$ cat src/rtl/xa_bf_dir_seq.sv
// Beam-sweep sequencer: one calculator start per beam, a single outstanding
// calculation with timeout, and a valid/ready result handoff downstream.
module xa_bf_dir_seq #(
    parameter int P_TIMEOUT  = 63,
    parameter int P_BEAM_MAX = 512
) (
    input  logic        i_arst,
    input  logic        i_clk156m,
    input  logic        i_frm_start,
    input  logic [9:0]  i_beam_num,
    input  logic [31:0] i_beam_phi,
    input  logic [31:0] i_snd_spd,
    output logic        o_calc_start,
    output logic [9:0]  o_calc_beam_idx,
    output logic [31:0] o_calc_beam_phi,
    output logic [31:0] o_calc_snd_spd,
    input  logic        i_calc_done,
    input  logic [31:0] i_calc_x,
    input  logic [31:0] i_calc_y,
    input  logic [31:0] i_calc_z,
    output logic        o_dir_valid,
    input  logic        i_dir_ready,
    output logic [9:0]  o_dir_beam_idx,
    output logic [31:0] o_dir_x,
    output logic [31:0] o_dir_y,
    output logic [31:0] o_dir_z,
    output logic        o_busy,
    output logic        o_frm_done,
    output logic [1:0]  o_err
);

    localparam int CW = $clog2(P_TIMEOUT + 1);
    localparam logic [CW-1:0] C_TO_LAST = CW'(P_TIMEOUT - 1);
    localparam logic [9:0] C_MAX = 10'(P_BEAM_MAX);

    typedef enum logic [2:0] {
        S_IDLE,
        S_ISSUE,
        S_WAIT,
        S_OUT,
        S_DONE
    } state_t;

    state_t r_state;
    state_t w_next;

    logic [CW-1:0] r_cnt;
    logic [9:0]    r_num;
    logic [9:0]    r_idx;
    logic [31:0]   r_phi;
    logic [31:0]   r_snd;
    logic [9:0]    r_dir_idx;
    logic [31:0]   r_dir_x;
    logic [31:0]   r_dir_y;
    logic [31:0]   r_dir_z;
    logic [1:0]    r_err;

    logic [9:0] w_num;
    logic       w_timeout;
    logic       w_last;
    logic       w_accept;

    assign w_num     = (i_beam_num > C_MAX) ? C_MAX : i_beam_num;
    assign w_last    = (r_idx == r_num - 10'd1);
    assign w_accept  = (r_state == S_OUT) && i_dir_ready;
    // a done arriving in the timeout cycle still counts as success
    assign w_timeout = (r_state == S_WAIT) && !i_calc_done &&
                       (r_cnt == C_TO_LAST);

    always_ff @(posedge i_clk156m or posedge i_arst) begin
        if (i_arst) begin
            r_state <= S_IDLE;
        end else begin
            r_state <= w_next;
        end
    end

    always_comb begin
        w_next = r_state;
        unique case (r_state)
            S_IDLE: begin
                if (i_frm_start) begin
                    w_next = (w_num == 10'd0) ? S_DONE : S_ISSUE;
                end
            end
            S_ISSUE: w_next = S_WAIT;
            S_WAIT: begin
                if (i_calc_done) begin
                    w_next = S_OUT;
                end else if (w_timeout) begin
                    w_next = S_DONE;
                end
            end
            S_OUT: begin
                if (i_dir_ready) begin
                    w_next = w_last ? S_DONE : S_ISSUE;
                end
            end
            S_DONE: w_next = S_IDLE;
            default: w_next = S_IDLE;
        endcase
    end

    always_comb begin
        o_calc_start = (r_state == S_ISSUE);
        o_dir_valid  = (r_state == S_OUT);
        o_busy       = (r_state != S_IDLE);
        o_frm_done   = (r_state == S_DONE);
    end

    always_ff @(posedge i_clk156m or posedge i_arst) begin
        if (i_arst) begin
            r_cnt     <= '0;
            r_num     <= '0;
            r_idx     <= '0;
            r_phi     <= '0;
            r_snd     <= '0;
            r_dir_idx <= '0;
            r_dir_x   <= '0;
            r_dir_y   <= '0;
            r_dir_z   <= '0;
            r_err     <= '0;
        end else begin
            if (i_frm_start) begin
                if (r_state == S_IDLE) begin
                    r_phi <= i_beam_phi;
                    r_snd <= i_snd_spd;
                    r_num <= w_num;
                    r_err <= '0;
                    if (w_num != 10'd0) begin
                        r_idx <= '0;
                    end
                end else begin
                    r_err[1] <= 1'b1;
                end
            end
            if (r_state == S_ISSUE) begin
                r_cnt <= '0;
            end
            if (r_state == S_WAIT) begin
                r_cnt <= r_cnt + 1'b1;
                if (i_calc_done) begin
                    r_dir_idx <= r_idx;
                    r_dir_x   <= i_calc_x;
                    r_dir_y   <= i_calc_y;
                    r_dir_z   <= i_calc_z;
                end
            end
            if (w_timeout) begin
                r_err[0] <= 1'b1;
            end
            if (w_accept && !w_last) begin
                r_idx <= r_idx + 10'd1;
            end
        end
    end

    assign o_calc_beam_idx = r_idx;
    assign o_calc_beam_phi = r_phi;
    assign o_calc_snd_spd  = r_snd;
    assign o_dir_beam_idx  = r_dir_idx;
    assign o_dir_x         = r_dir_x;
    assign o_dir_y         = r_dir_y;
    assign o_dir_z         = r_dir_z;
    assign o_err           = r_err;

endmodule

$ cat config.mk
export PLATFORM = asap7
export DESIGN_NAME = xa_bf_dir_seq
export DESIGN_NICKNAME = d
export VERILOG_FILES = /design/src/rtl/xa_bf_dir_seq.sv
export SDC_FILE = /design/constraint.sdc
export NUM_CORES = 1
export LEC_CHECK = 0
export ABC_AREA = 0
export BUFFER_PORTS_ARGS = -buffer_cell BUFx4_ASAP7_75t_R
export CELL_PAD_IN_SITES_DETAIL_PLACEMENT = 0
export CELL_PAD_IN_SITES_GLOBAL_PLACEMENT = 1
export CORE_MARGIN = 1
export CORE_UTILIZATION = 37
export CORNER = WC
export CTS_BUF_LIST = BUFx16f_ASAP7_75t_R
export CTS_CLUSTER_DIAMETER = 15
export DETAILED_ROUTE_END_ITERATION = 8
export PLACE_DENSITY = 0.9
export SYNTH_ARGS = -nofsm -noshare
export SYNTH_HDL_FRONTEND = slang
export SYNTH_SLANG_ARGS = --single-unit
$ cat constraint.sdc
# times in ps, capacitances in fF
create_clock -name i_clk156m -period 1190 [get_ports i_clk156m]
set_input_delay 297.5 -clock i_clk156m [delete_from_list [all_inputs] [get_ports i_clk156m]]
set_output_delay 297.5 -clock i_clk156m [all_outputs]
set_load 5 [all_outputs]
==> results.txt, run 1 <==
status -> finished clean
total track usage -> 8.83%
Worst Tran Pin Value -> 282 ps
Area growth, synth to finish -> 37.2%
final hold vios -> 0
min-delay worst type -> flip-flop to flip-flop
CTS Buffer Depth -> 3
Starting Density -> 37.4%
Post-CTS Setup Bufs -> 0
drt pass-1 iters -> 3
Yosys cell types -> 33
Placer Congestion -> 0.566
Critical Path AT -> 747 ps
Peak VDD IR -> 1.59 mV
sw frac -> 38.4%
I/O Buffers -> 360
Clock H-tree levels -> 1
Setup crit start kind -> input port
Slew headroom -> 11.8%
global-route wire length before repair -> 5.22 mm
I/O pin count -> 361
clock-pin transition on the worst setup and hold timing paths -> 20 ps
# setup viols final -> 0
crit-path max cell delay -> 134 ps
total CTS buffers -> 14
PostCTS Resize Cnt -> 0
Final HPWL DP -> 2.53 mm
minimum clock period -> 689 ps
max_cap viols -> 0
Vias per Instance -> 6.27
Power Internal -> 0.622 mW
critical path's top delay family -> buffers and inverters
CP Buf/Inv Count -> 2
CP Cell Sequence -> BUFx4 -> NAND2x1 -> BUFx3 -> OA21x2
Max FO, Critical Path -> 62
DR iter-0 viols -> 177
Die H -> 21.3 µm
register area share after synthesis -> 55.1%
FF+latch count, synth -> 201
hold_buf cts -> 0
syn_area_per_cell -> 0.144 µm²
DIE AREA -> 455 µm²
final worst-path cycle share -> 57.9%
WP data required -> 1248 ps
unrepaired setup endpoints after global routing -> false
clk root buf -> BUFx16f
largest net degree at the start of global routing -> 99
share of cells above drive strength 1 -> 44.7%
WS Path Type -> input port to flip-flop
Final nets -> 1,664
core area -> 370 µm²
Static Leak -> 1950 nW
PwrDens -> 5330 nW/µm²
TritonCTS clock tree -> done
routed wire length -> 3.39 mm
vias in the first global route -> 9,833
Diodes inserted -> 0
clock share of power -> 12.5%
Std-Cell Rows -> 71
die width -> 21.3 µm
Netlist Area Pre-Place -> 138 µm²
Max Transition Viols Final -> 0
average wire per standard cell -> 2.07 µm
Clock Latency Late Sink -> 95 ps
Clock Sinks -> 201
Sequential Power Share -> 30.4%
Vias -> 10,275
Power Total -> 1.01 mW
DRC Markers -> 0
synthesized netlist cell count -> 963
CP max stage cell -> BUFx3
FMAX -> 1.45 GHz
antenna viol nets, final -> 0
final setup TNS -> 0 ps
clk_skew -> 9.13 ps
# fillers -> 1,861
Comb pwr share -> 57.1%
CP endpoint kind -> flip-flop
global route overflow -> 0
synth warn -> 1
Sw Pwr -> 0.388 mW
stage by stage:
step	hold slack [ps]	setup slack (ps)	utilization, %	area, µm²	instances
final	82.0	501	51.4	190	1638
after global routing	86.4	485	51.4	190	1638
after CTS	83.9	502	51.4	190	1638
after detailed placement	84.0	410	49.9	185	1615
after global placement	83.7	418	49.9	185	1615
after floorplan	79.0	421	-	147	1163
cell usage after synthesis, drive strengths merged:
| cell type | n | area share [%] |
|---|---|---|
| OR4 | 7 | 0.52 |
| NOR3 | 2 | 0.23 |
| AOI21 | 3 | 0.25 |
| AND3 | 18 | 1.3 |
| BUF | 59 | 3.1 |
| OR5 | 1 | 0.084 |
| AND2 | 6 | 0.38 |
| AOI211 | 2 | 0.25 |
| INV | 206 | 6.5 |
| DFFASRHQN | 201 | 55 |
| OR3 | 14 | 0.89 |
| NAND2 | 15 | 0.95 |
| NOR2 | 5 | 0.32 |
| AND4 | 2 | 0.16 |
| OR2 | 74 | 4.7 |
| XOR2 | 4 | 0.46 |
| OAI21 | 19 | 1.6 |
| AO21 | 132 | 8.3 |
| NAND3 | 1 | 0.12 |
| AO221 | 1 | 0.11 |
| XNOR2 | 7 | 0.82 |
| OA31 | 1 | 0.16 |
| TIEHI | 1 | 0.032 |
| AND5 | 2 | 0.30 |
| OA211 | 2 | 0.17 |
| OA21 | 178 | 13 |
routing by layer:
metal  global-route usage [%]  wire length, µm
M2                       18.8             1180
M3                       16.4             1490
M4                       5.83              539
M5                       2.83              182
M6                          0                0
M7                          0                0
area by class of cell:
class | count | area [µm²] | share of cell area [%]
Tie cell | 201 | 8.79 | 4.63
Tap cell | 142 | 4.14 | 2.18
Inverter | 206 | 9.11 | 4.80
Multi-Input combinational cell | 496 | 48.8 | 25.7
Clock buffer | 15 | 4.81 | 2.53
Clock inverter | 8 | 0.525 | 0.276
Sequential cell | 201 | 76.2 | 40.1
Timing Repair Buffer | 369 | 37.6 | 19.8
layout by cell type (no fill, tap or decap), drive strengths merged:
cell       count
AND2           6
AND3          18
AND4           2
AND5           2
AO21         132
AO221          1
AOI21          3
AOI211         2
BUF          384
DFFASRHQN    201
INV          214
NAND2         15
NAND3          1
NOR2           5
NOR3           2
OA21         178
OA211          2
OA31           1
OAI21         19
OR2           74
OR3           14
OR4            7
OR5            1
TIEHI        201
XNOR2          7
XOR2           4
sequential cells by signal (all words and copies together) (netlist names):
signal	cells
o_calc_beam_idx	10
o_calc_beam_phi	32
o_calc_snd_spd	32
o_dir_beam_idx	10
o_dir_x	32
o_dir_y	32
o_dir_z	32
o_err	2
r_cnt	6
r_num	10
r_state	3
worst paths after layout:
path                            slack [ps]            endpoint   startpoint  cells past startpoint
worst min register to register          82            o_err[0]     o_err[0]                      1
min in group asynchronous              259  o_calc_snd_spd[29]       i_arst                      2
max in group asynchronous              687  o_calc_beam_idx[8]       i_arst                      3
worst max register to register         576          o_dir_y[9]   r_state[1]                      6
worst max-delay path                   501   o_dir_beam_idx[9]  i_calc_done                      4
worst min-delay path                    82            o_err[0]     o_err[0]                      1
power by group through the flow:
stage | registers (mW) | logic [mW] | clock network [mW]
after global routing | 0.312 | 0.602 | 0.134
after global placement | 0.310 | 0.578 | 0
after detailed placement | 0.311 | 0.581 | 0
after CTS | 0.308 | 0.583 | 0.129
final | 0.307 | 0.578 | 0.127
after floorplan | 0.306 | 0.421 | 0
cells by family (layout without fill, tap and decap cells):
| kind of cell | Yosys count | count (layout) | share of synthesized area (%) |
|---|---|---|---|
| AOI/OAI and AO/OA | 338 | 338 | 24.0 |
| buffers and inverters | 265 | 598 | 9.67 |
| DFF | 201 | 201 | 55.1 |
| and+or+nand+nor | 147 | 147 | 9.94 |
| xor gates and xnor gates | 11 | 11 | 1.29 |
| other | 1 | 201 | 0.0316 |
No activity file was read; power rests on OpenSTA's default activity.
==> run 2, diff against run 1 <==
==> config.mk (replaced) <==
export PLATFORM = asap7
export DESIGN_NAME = xa_bf_dir_seq
export DESIGN_NICKNAME = d
export VERILOG_FILES = /design/src/rtl/xa_bf_dir_seq.sv
export SDC_FILE = /design/constraint.sdc
export NUM_CORES = 1
export LEC_CHECK = 0
export ABC_AREA = 1
export BUFFER_PORTS_ARGS = -buffer_cell BUFx4_ASAP7_75t_R
export CELL_PAD_IN_SITES_DETAIL_PLACEMENT = 0
export CELL_PAD_IN_SITES_GLOBAL_PLACEMENT = 1
export CORE_MARGIN = 1
export CORE_UTILIZATION = 40
export CORNER = WC
export CTS_BUF_LIST = BUFx16f_ASAP7_75t_R
export CTS_CLUSTER_DIAMETER = 15
export DETAILED_ROUTE_END_ITERATION = 8
export PLACE_DENSITY = 0.92
export SYNTH_ARGS = -nofsm -noshare
export SYNTH_HDL_FRONTEND = slang
export SYNTH_SLANG_ARGS = --single-unit
==> constraint.sdc (replaced) <==
# times in ps, capacitances in fF
create_clock -name i_clk156m -period 650 [get_ports i_clk156m]
set_input_delay 162.5 -clock i_clk156m [delete_from_list [all_inputs] [get_ports i_clk156m]]
set_output_delay 162.5 -clock i_clk156m [all_outputs]
set_load 5 [all_outputs]
==> run 2 against run 1 <==
  * Die area down 5.6%
  * Count of clock-buffer cells in the layout stayed put
  * Critical path depth grew 8
  * Sequential cell count did not move
==> results.txt, run 2 <==
status -> finished clean
CP Cell Sequence -> NAND2x2 -> NOR2x2 -> NAND2x1 -> INVx1 -> OAI21x1 -> AOI21x1 -> NAND2x1 -> NOR2x1 -> AOI21x1 -> BUFx2 -> OAI21x1 -> NAND2x2
clk_skew -> 8.92 ps
I/O Buffers -> 360
register area share after synthesis -> 54.3%
Netlist Area Pre-Place -> 140 µm²
Power Total -> 1.71 mW
Top FF cell, synth -> DFFASRHQNx1
largest net degree at the start of global routing -> 98
max_cap viols -> 0
Yosys top cell by area -> DFFASRHQNx1
minimum clock period -> 569 ps
final worst-path cycle share -> 87.6%
syn_area_per_cell -> 0.140 µm²
DR iter-0 viols -> 173
share of cells above drive strength 1 -> 28.7%
core area -> 348 µm²
critical path's top delay family -> simple AND/OR/NAND/NOR gates
GR Util M2 -> 21.8%
final setup TNS -> 0 ps
DIE AREA -> 430 µm²
Yosys cell types -> 27
Vias per Instance -> 6.48
DRC Markers -> 0
drt pass-1 iters -> 4
WP data required -> 711 ps
most frequent cells in the layout -> BUFx4, INVx1, DFFASRHQNx1, TIEHIx1, AND3x1
Starting Density -> 40.3%
synth warn -> 1
synthesized netlist cell count -> 1,003
global-route wire length before repair -> 5.32 mm
# setup viols final -> 0
Clock Latency Late Sink -> 94 ps
Placer Congestion -> 0.563
Final HPWL DP -> 2.60 mm
clock-pin transition on the worst setup and hold timing paths -> 21 ps
TritonCTS clock tree -> done
I/O pin count -> 361
clk root buf -> BUFx16f
Std-Cell Rows -> 69
average wire per standard cell -> 2.08 µm
cell with the most instances after synthesis -> INVx1
Worst Tran Pin Value -> 253 ps
min-delay worst type -> flip-flop to flip-flop
antenna viol nets, final -> 0
vias in the first global route -> 9,758
M3 Track Usage GR -> 17.1%
unrepaired setup endpoints after global routing -> false
total track usage -> 9.54%
Vias -> 10,836
Async SR Flop Fraction -> 100%
CP endpoint kind -> flip-flop
# fillers -> 1,783
most common cell after layout, fill and taps aside -> BUFx4
GR peak layer -> M2
FMAX -> 1.76 GHz
CP max stage cell -> DFFASRHQNx1
Clock Sinks -> 201
Synth top area share -> 54.3%
Final nets -> 1,701
CTS Buffer Depth -> 3
Max Transition Viols Final -> 0
Setup crit start kind -> flip-flop
Layout Utilization -> 55.2%
Max FO, Critical Path -> 11
hold_buf cts -> 0
final hold vios -> 0
crit-path max cell delay -> 132 ps
global route overflow -> 0
synth top area cells -> DFFASRHQNx1, AND3x1, AO21x1
grt M4 use -> 5.85%
Diodes inserted -> 0
FF+latch count, synth -> 201
Peak VDD IR -> 2.48 mV
Static Leak -> 2020 nW
Clock H-tree levels -> 1
Slew headroom -> 21.0%
Die H -> 20.7 µm
PwrDens -> 8910 nW/µm²
die width -> 20.7 µm
Post-CTS Setup Bufs -> 0
Area growth, synth to finish -> 36.8%
commonest cells in the netlist -> INVx1, DFFASRHQNx1, AND3x1, AO21x1, BUFx2
total CTS buffers -> 14
Critical Path AT -> 630 ps
PostCTS Resize Cnt -> 0
CP Buf/Inv Count -> 2
WS Path Type -> flip-flop to flip-flop
routed wire length -> 3.49 mm
-- run 2: cell count changes after synthesis, sizes merged, moves of 17 or more --
| cell | previous run | this run |
|---|---|---|
| AND3 | 18 | 184 |
| OR2 | 74 | 0 |
| OA21 | 178 | 5 |
| INV | 206 | 227 |
| NAND3 | 1 | 18 |
| AO21 | 132 | 176 |
-- run 2: kinds of logic after synthesis --
family                    after synthesis  share of synthesized area (%)
xor gates and xnor gates               14                           1.60
DFF                                   201                           54.3
buffers and inverters                 298                           11.0
AOI/OAI and AO/OA                     230                           15.5
and+or+nand+nor                       259                           17.6
other                                   1                         0.0312
-- run 2: final cells by class --
cell class                      count  area [µm²]  area share (%)
Sequential cell                   201        76.2            39.7
Multi-Input combinational cell    503        48.7            25.3
Timing Repair Buffer              378        38.5            20.1
Inverter                          227        10.1            5.26
Tie cell                          201        8.79            4.58
Clock buffer                       15        4.81            2.51
Tap cell                          138        4.02            2.10
Clock inverter                      9       0.860           0.448
-- run 2: worst register-to-register path: stages (launching register included) --
cell and delay, ps:
DFFASRHQNx1 132, NAND2x2 60, NOR2x2 44, NAND2x1 35
INVx1 22, OAI21x1 21, AOI21x1 24, NAND2x1 25
NOR2x1 24, AOI21x1 18, BUFx2 73, OAI21x1 40
NAND2x2 20
-- run 2: per-stage QoR --
step | instances | area (µm²) | setup slack [ps] | hold slack (ps)
3_5_place_dp | 1648 | 186 | 81.5 | 90.5
3_3_place_gp | 1648 | 186 | 87.0 | 89.8
5_1_grt | 1672 | 192 | 54.1 | 95.8
2_1_floorplan | 1203 | 149 | 16.2 | 85.5
4_1_cts | 1672 | 192 | 79.6 | 90.3
6_report | 1672 | 192 | 80.6 | 89.6
-- run 2: path summary, 6_finish.rpt --
check                          from                  to  slack [ps]  cells past startpoint
setup / recovery           r_num[0]          r_state[0]          81                     12
min in group asynchronous    i_arst         o_dir_x[10]         138                      2
hold reg to reg            r_num[9]            r_num[9]          90                      1
hold / removal             r_num[9]            r_num[9]          90                      1
max in group asynchronous    i_arst  o_calc_snd_spd[12]         350                      3
setup reg to reg           r_num[0]          r_state[0]          81                     12
-- run 2: per-layer routing --
layer / wire (µm) / share of wire [%]
M2: 1240 / 36
M3: 1500 / 43
M4: 582 / 17
M5: 167 / 4.8
M6: 0 / 0
M7: 0 / 0
-- run 2: where the power goes --
| group | switching, mW | internal [mW] | leakage, nW |
|---|---|---|---|
| clock | 0.105 | 0.129 | 116 |
| sequential | 0.0523 | 0.458 | 446 |
| combinational | 0.562 | 0.402 | 1460 |
| total | 0.720 | 0.989 | 2020 |
==> run 3, diff against run 2 <==
--- a/config.mk
+++ b/config.mk
@@ -10,12 +10,12 @@
 export CELL_PAD_IN_SITES_DETAIL_PLACEMENT = 0
 export CELL_PAD_IN_SITES_GLOBAL_PLACEMENT = 1
 export CORE_MARGIN = 1
-export CORE_UTILIZATION = 40
+export CORE_UTILIZATION = 37
 export CORNER = WC
 export CTS_BUF_LIST = BUFx16f_ASAP7_75t_R
 export CTS_CLUSTER_DIAMETER = 15
 export DETAILED_ROUTE_END_ITERATION = 8
-export PLACE_DENSITY = 0.92
+export PLACE_DENSITY = 0.9
 export SYNTH_ARGS = -nofsm -noshare
 export SYNTH_HDL_FRONTEND = slang
 export SYNTH_SLANG_ARGS = --single-unit
==> constraint.sdc (replaced) <==
# times in ps, capacitances in fF
create_clock -name i_clk156m -period 470 [get_ports i_clk156m]
set_input_delay 117.5 -clock i_clk156m [delete_from_list [all_inputs] [get_ports i_clk156m]]
set_output_delay 117.5 -clock i_clk156m [all_outputs]
set_load 5 [all_outputs]
==> run 3 against run 2 <==
  * The run now ends with setup timing unresolved
  * Critical endpoint is now o_calc_beam_idx[0]
  * Sequential power increased by 37%
  * Final area increased by 2.1%
  * Worst setup slack got worse by 94 ps
  * Via count increased by 2.3%
  * Combinational power increased by 45%
  * Register-to-register slack got worse by 94 ps
  * Global-route usage decreased by 0.33 points
==> results.txt, run 3 (synthesis gave the netlist of run 2 again) <==
Final nets -> 1,743
# fillers -> 1,840
Clock H-tree levels -> 1
final worst-path cycle share -> 103%
failing checks -> setup timing
Clock Sinks -> 201
clk_skew -> 7.14 ps
WS Path Type -> flip-flop to flip-flop
total track usage -> 9.20%
M3 wire len -> 1.55 mm
core area -> 373 µm²
worst hold margin -> 66.9 ps
antenna viol nets, final -> 0
FF+latch area -> 76.2 µm²
Std-Cell Rows -> 71
Power Total -> 2.42 mW
DR iter-0 viols -> 266
Area growth, synth to finish -> 39.7%
DIE AREA -> 461 µm²
Static Leak -> 2110 nW
Setup crit start kind -> flip-flop
routed wire length -> 3.63 mm
sw frac -> 41.7%
Slew headroom -> 33.5%
Peak VDD IR -> 3.30 mV
Vias -> 11,088
I/O Buffers -> 360
Power Internal -> 1.41 mW
Critical Path Start -> r_num[1]
vias in the first global route -> 10,121
Starting Density -> 37.7%
Worst Tran Pin Value -> 213 ps
Vias per Instance -> 6.46
Critical Path AT -> 547 ps
Max FO, Critical Path -> 6
PwrDens -> 12,300 nW/µm²
most common cell after layout, fill and taps aside -> BUFx4
final hold vios -> 0
status -> finished, violations left
Diodes inserted -> 0
CP endpoint kind -> flip-flop
final setup TNS -> -108 ps
Max Transition Viols Final -> 0
Cells after DPL -> 1,687
minimum clock period -> 483 ps
average wire per standard cell -> 2.11 µm
DRC Markers -> 0
# setup viols final -> 12
WL M4 -> 608 µm
post-route insts no fill -> 1,717
WP data required -> 533 ps
Die H -> 21.5 µm
Final HPWL DP -> 2.75 mm
global-route wire length before repair -> 5.49 mm
FMAX -> 2.07 GHz
Comb pwr share -> 58.0%
clock share of power -> 13.1%
share of cells above drive strength 1 -> 30.9%
Layout Utilization -> 52.6%
die width -> 21.5 µm
CP Capture Point -> o_calc_beam_idx[0]
Sequential Power Share -> 28.9%
min-delay worst type -> input port to asynchronous set/reset pin
Placer Congestion -> 0.573
clock-pin transition on the worst setup and hold timing paths -> 22 ps
FF-to-FF path depth -> 12
CTS Buffer Depth -> 3
most frequent cells in the layout -> BUFx4, INVx1, DFFASRHQNx1, TIEHIx1, AND3x1
hold_buf cts -> 0
total CTS buffers -> 14
unrepaired setup endpoints after global routing -> true
drt pass-1 iters -> 5
Reg-to-Reg Start -> r_num[1]
R2R Path End -> o_calc_beam_idx[0]
M2 wire length -> 1.32 mm
PnR worst setup slack -> -13.3 ps
TritonCTS clock tree -> done
reg-to-reg slack, setup -> -13 ps
largest net degree at the start of global routing -> 85
I/O pin count -> 361
Clock Latency Late Sink -> 92 ps
Sw Pwr -> 1.01 mW
multi-input logic area -> 49.1 µm²
clk root buf -> BUFx16f
global route overflow -> 0
max_cap viols -> 0
run 3: layout make-up:
cell class                      count  area share [%]
Tie cell                          201            4.48
Inverter                          227            5.17
Multi-Input combinational cell    503            25.0
Timing Repair Buffer              420            21.7
Sequential cell                   201            38.9
Clock inverter                      8           0.245
Tap cell                          142            2.11
Clock buffer                       15            2.45
run 3: how the worst min path moves through the flow:
stage	cells after the start	end
3_3_place_gp	1	r_num[9]
2_1_floorplan	1	r_num[9]
3_5_place_dp	1	r_num[9]
4_1_cts	2	r_num[8]
6_report	2	o_dir_x[4]
5_1_grt	2	r_num[6]
run 3: repair_timing:
item | in CTS | in global routing
cloned | 1 | 0
setup buffers | 4 | 2
resized for setup | 6 | 5
setup endpoints to repair | 15 | 15
pin swaps | 3 | 4
run 3: critical path, stage by stage (launching register included):
cell and delay, ps:
DFFASRHQNx1 115, NAND2x2 47, NOR2x2 36, NAND2x1 27, INVx1 18, OAI21x1 20, AOI21x1 23, NAND2x1 27
NOR2x1 24, AOI21x1 33, BUFx6f 41, AOI21x1 18, AOI21x1 22
run 3: layer usage:
metal	vias up	GRT usage [%]
M4	164	5.27
M5	4	2.29
M6	4	0
M7	-	0
M2	5978	21.6
M1	4102	-
M3	836	16.6
run 3: per-stage QoR:
| step | worst slack, ps | cell area [µm²] |
|---|---|---|
| 6_report | -13.3 | 196 |
| 5_1_grt | -33.8 | 196 |
| 4_1_cts | -12.7 | 196 |
| 3_5_place_dp | -32.1 | 190 |
| 3_3_place_gp | -19.6 | 190 |
| 2_1_floorplan | -14.2 | 149 |
run 3: power by group through the flow:
stage | Combinational (mW) | Clock (mW) | Sequential (mW)
3_5_place_dp | 1.39 | 0 | 0.706
5_1_grt | 1.46 | 0.334 | 0.707
6_report | 1.40 | 0.317 | 0.698
3_3_place_gp | 1.38 | 0 | 0.703
4_1_cts | 1.40 | 0.323 | 0.698
2_1_floorplan | 0.963 | 0 | 0.701
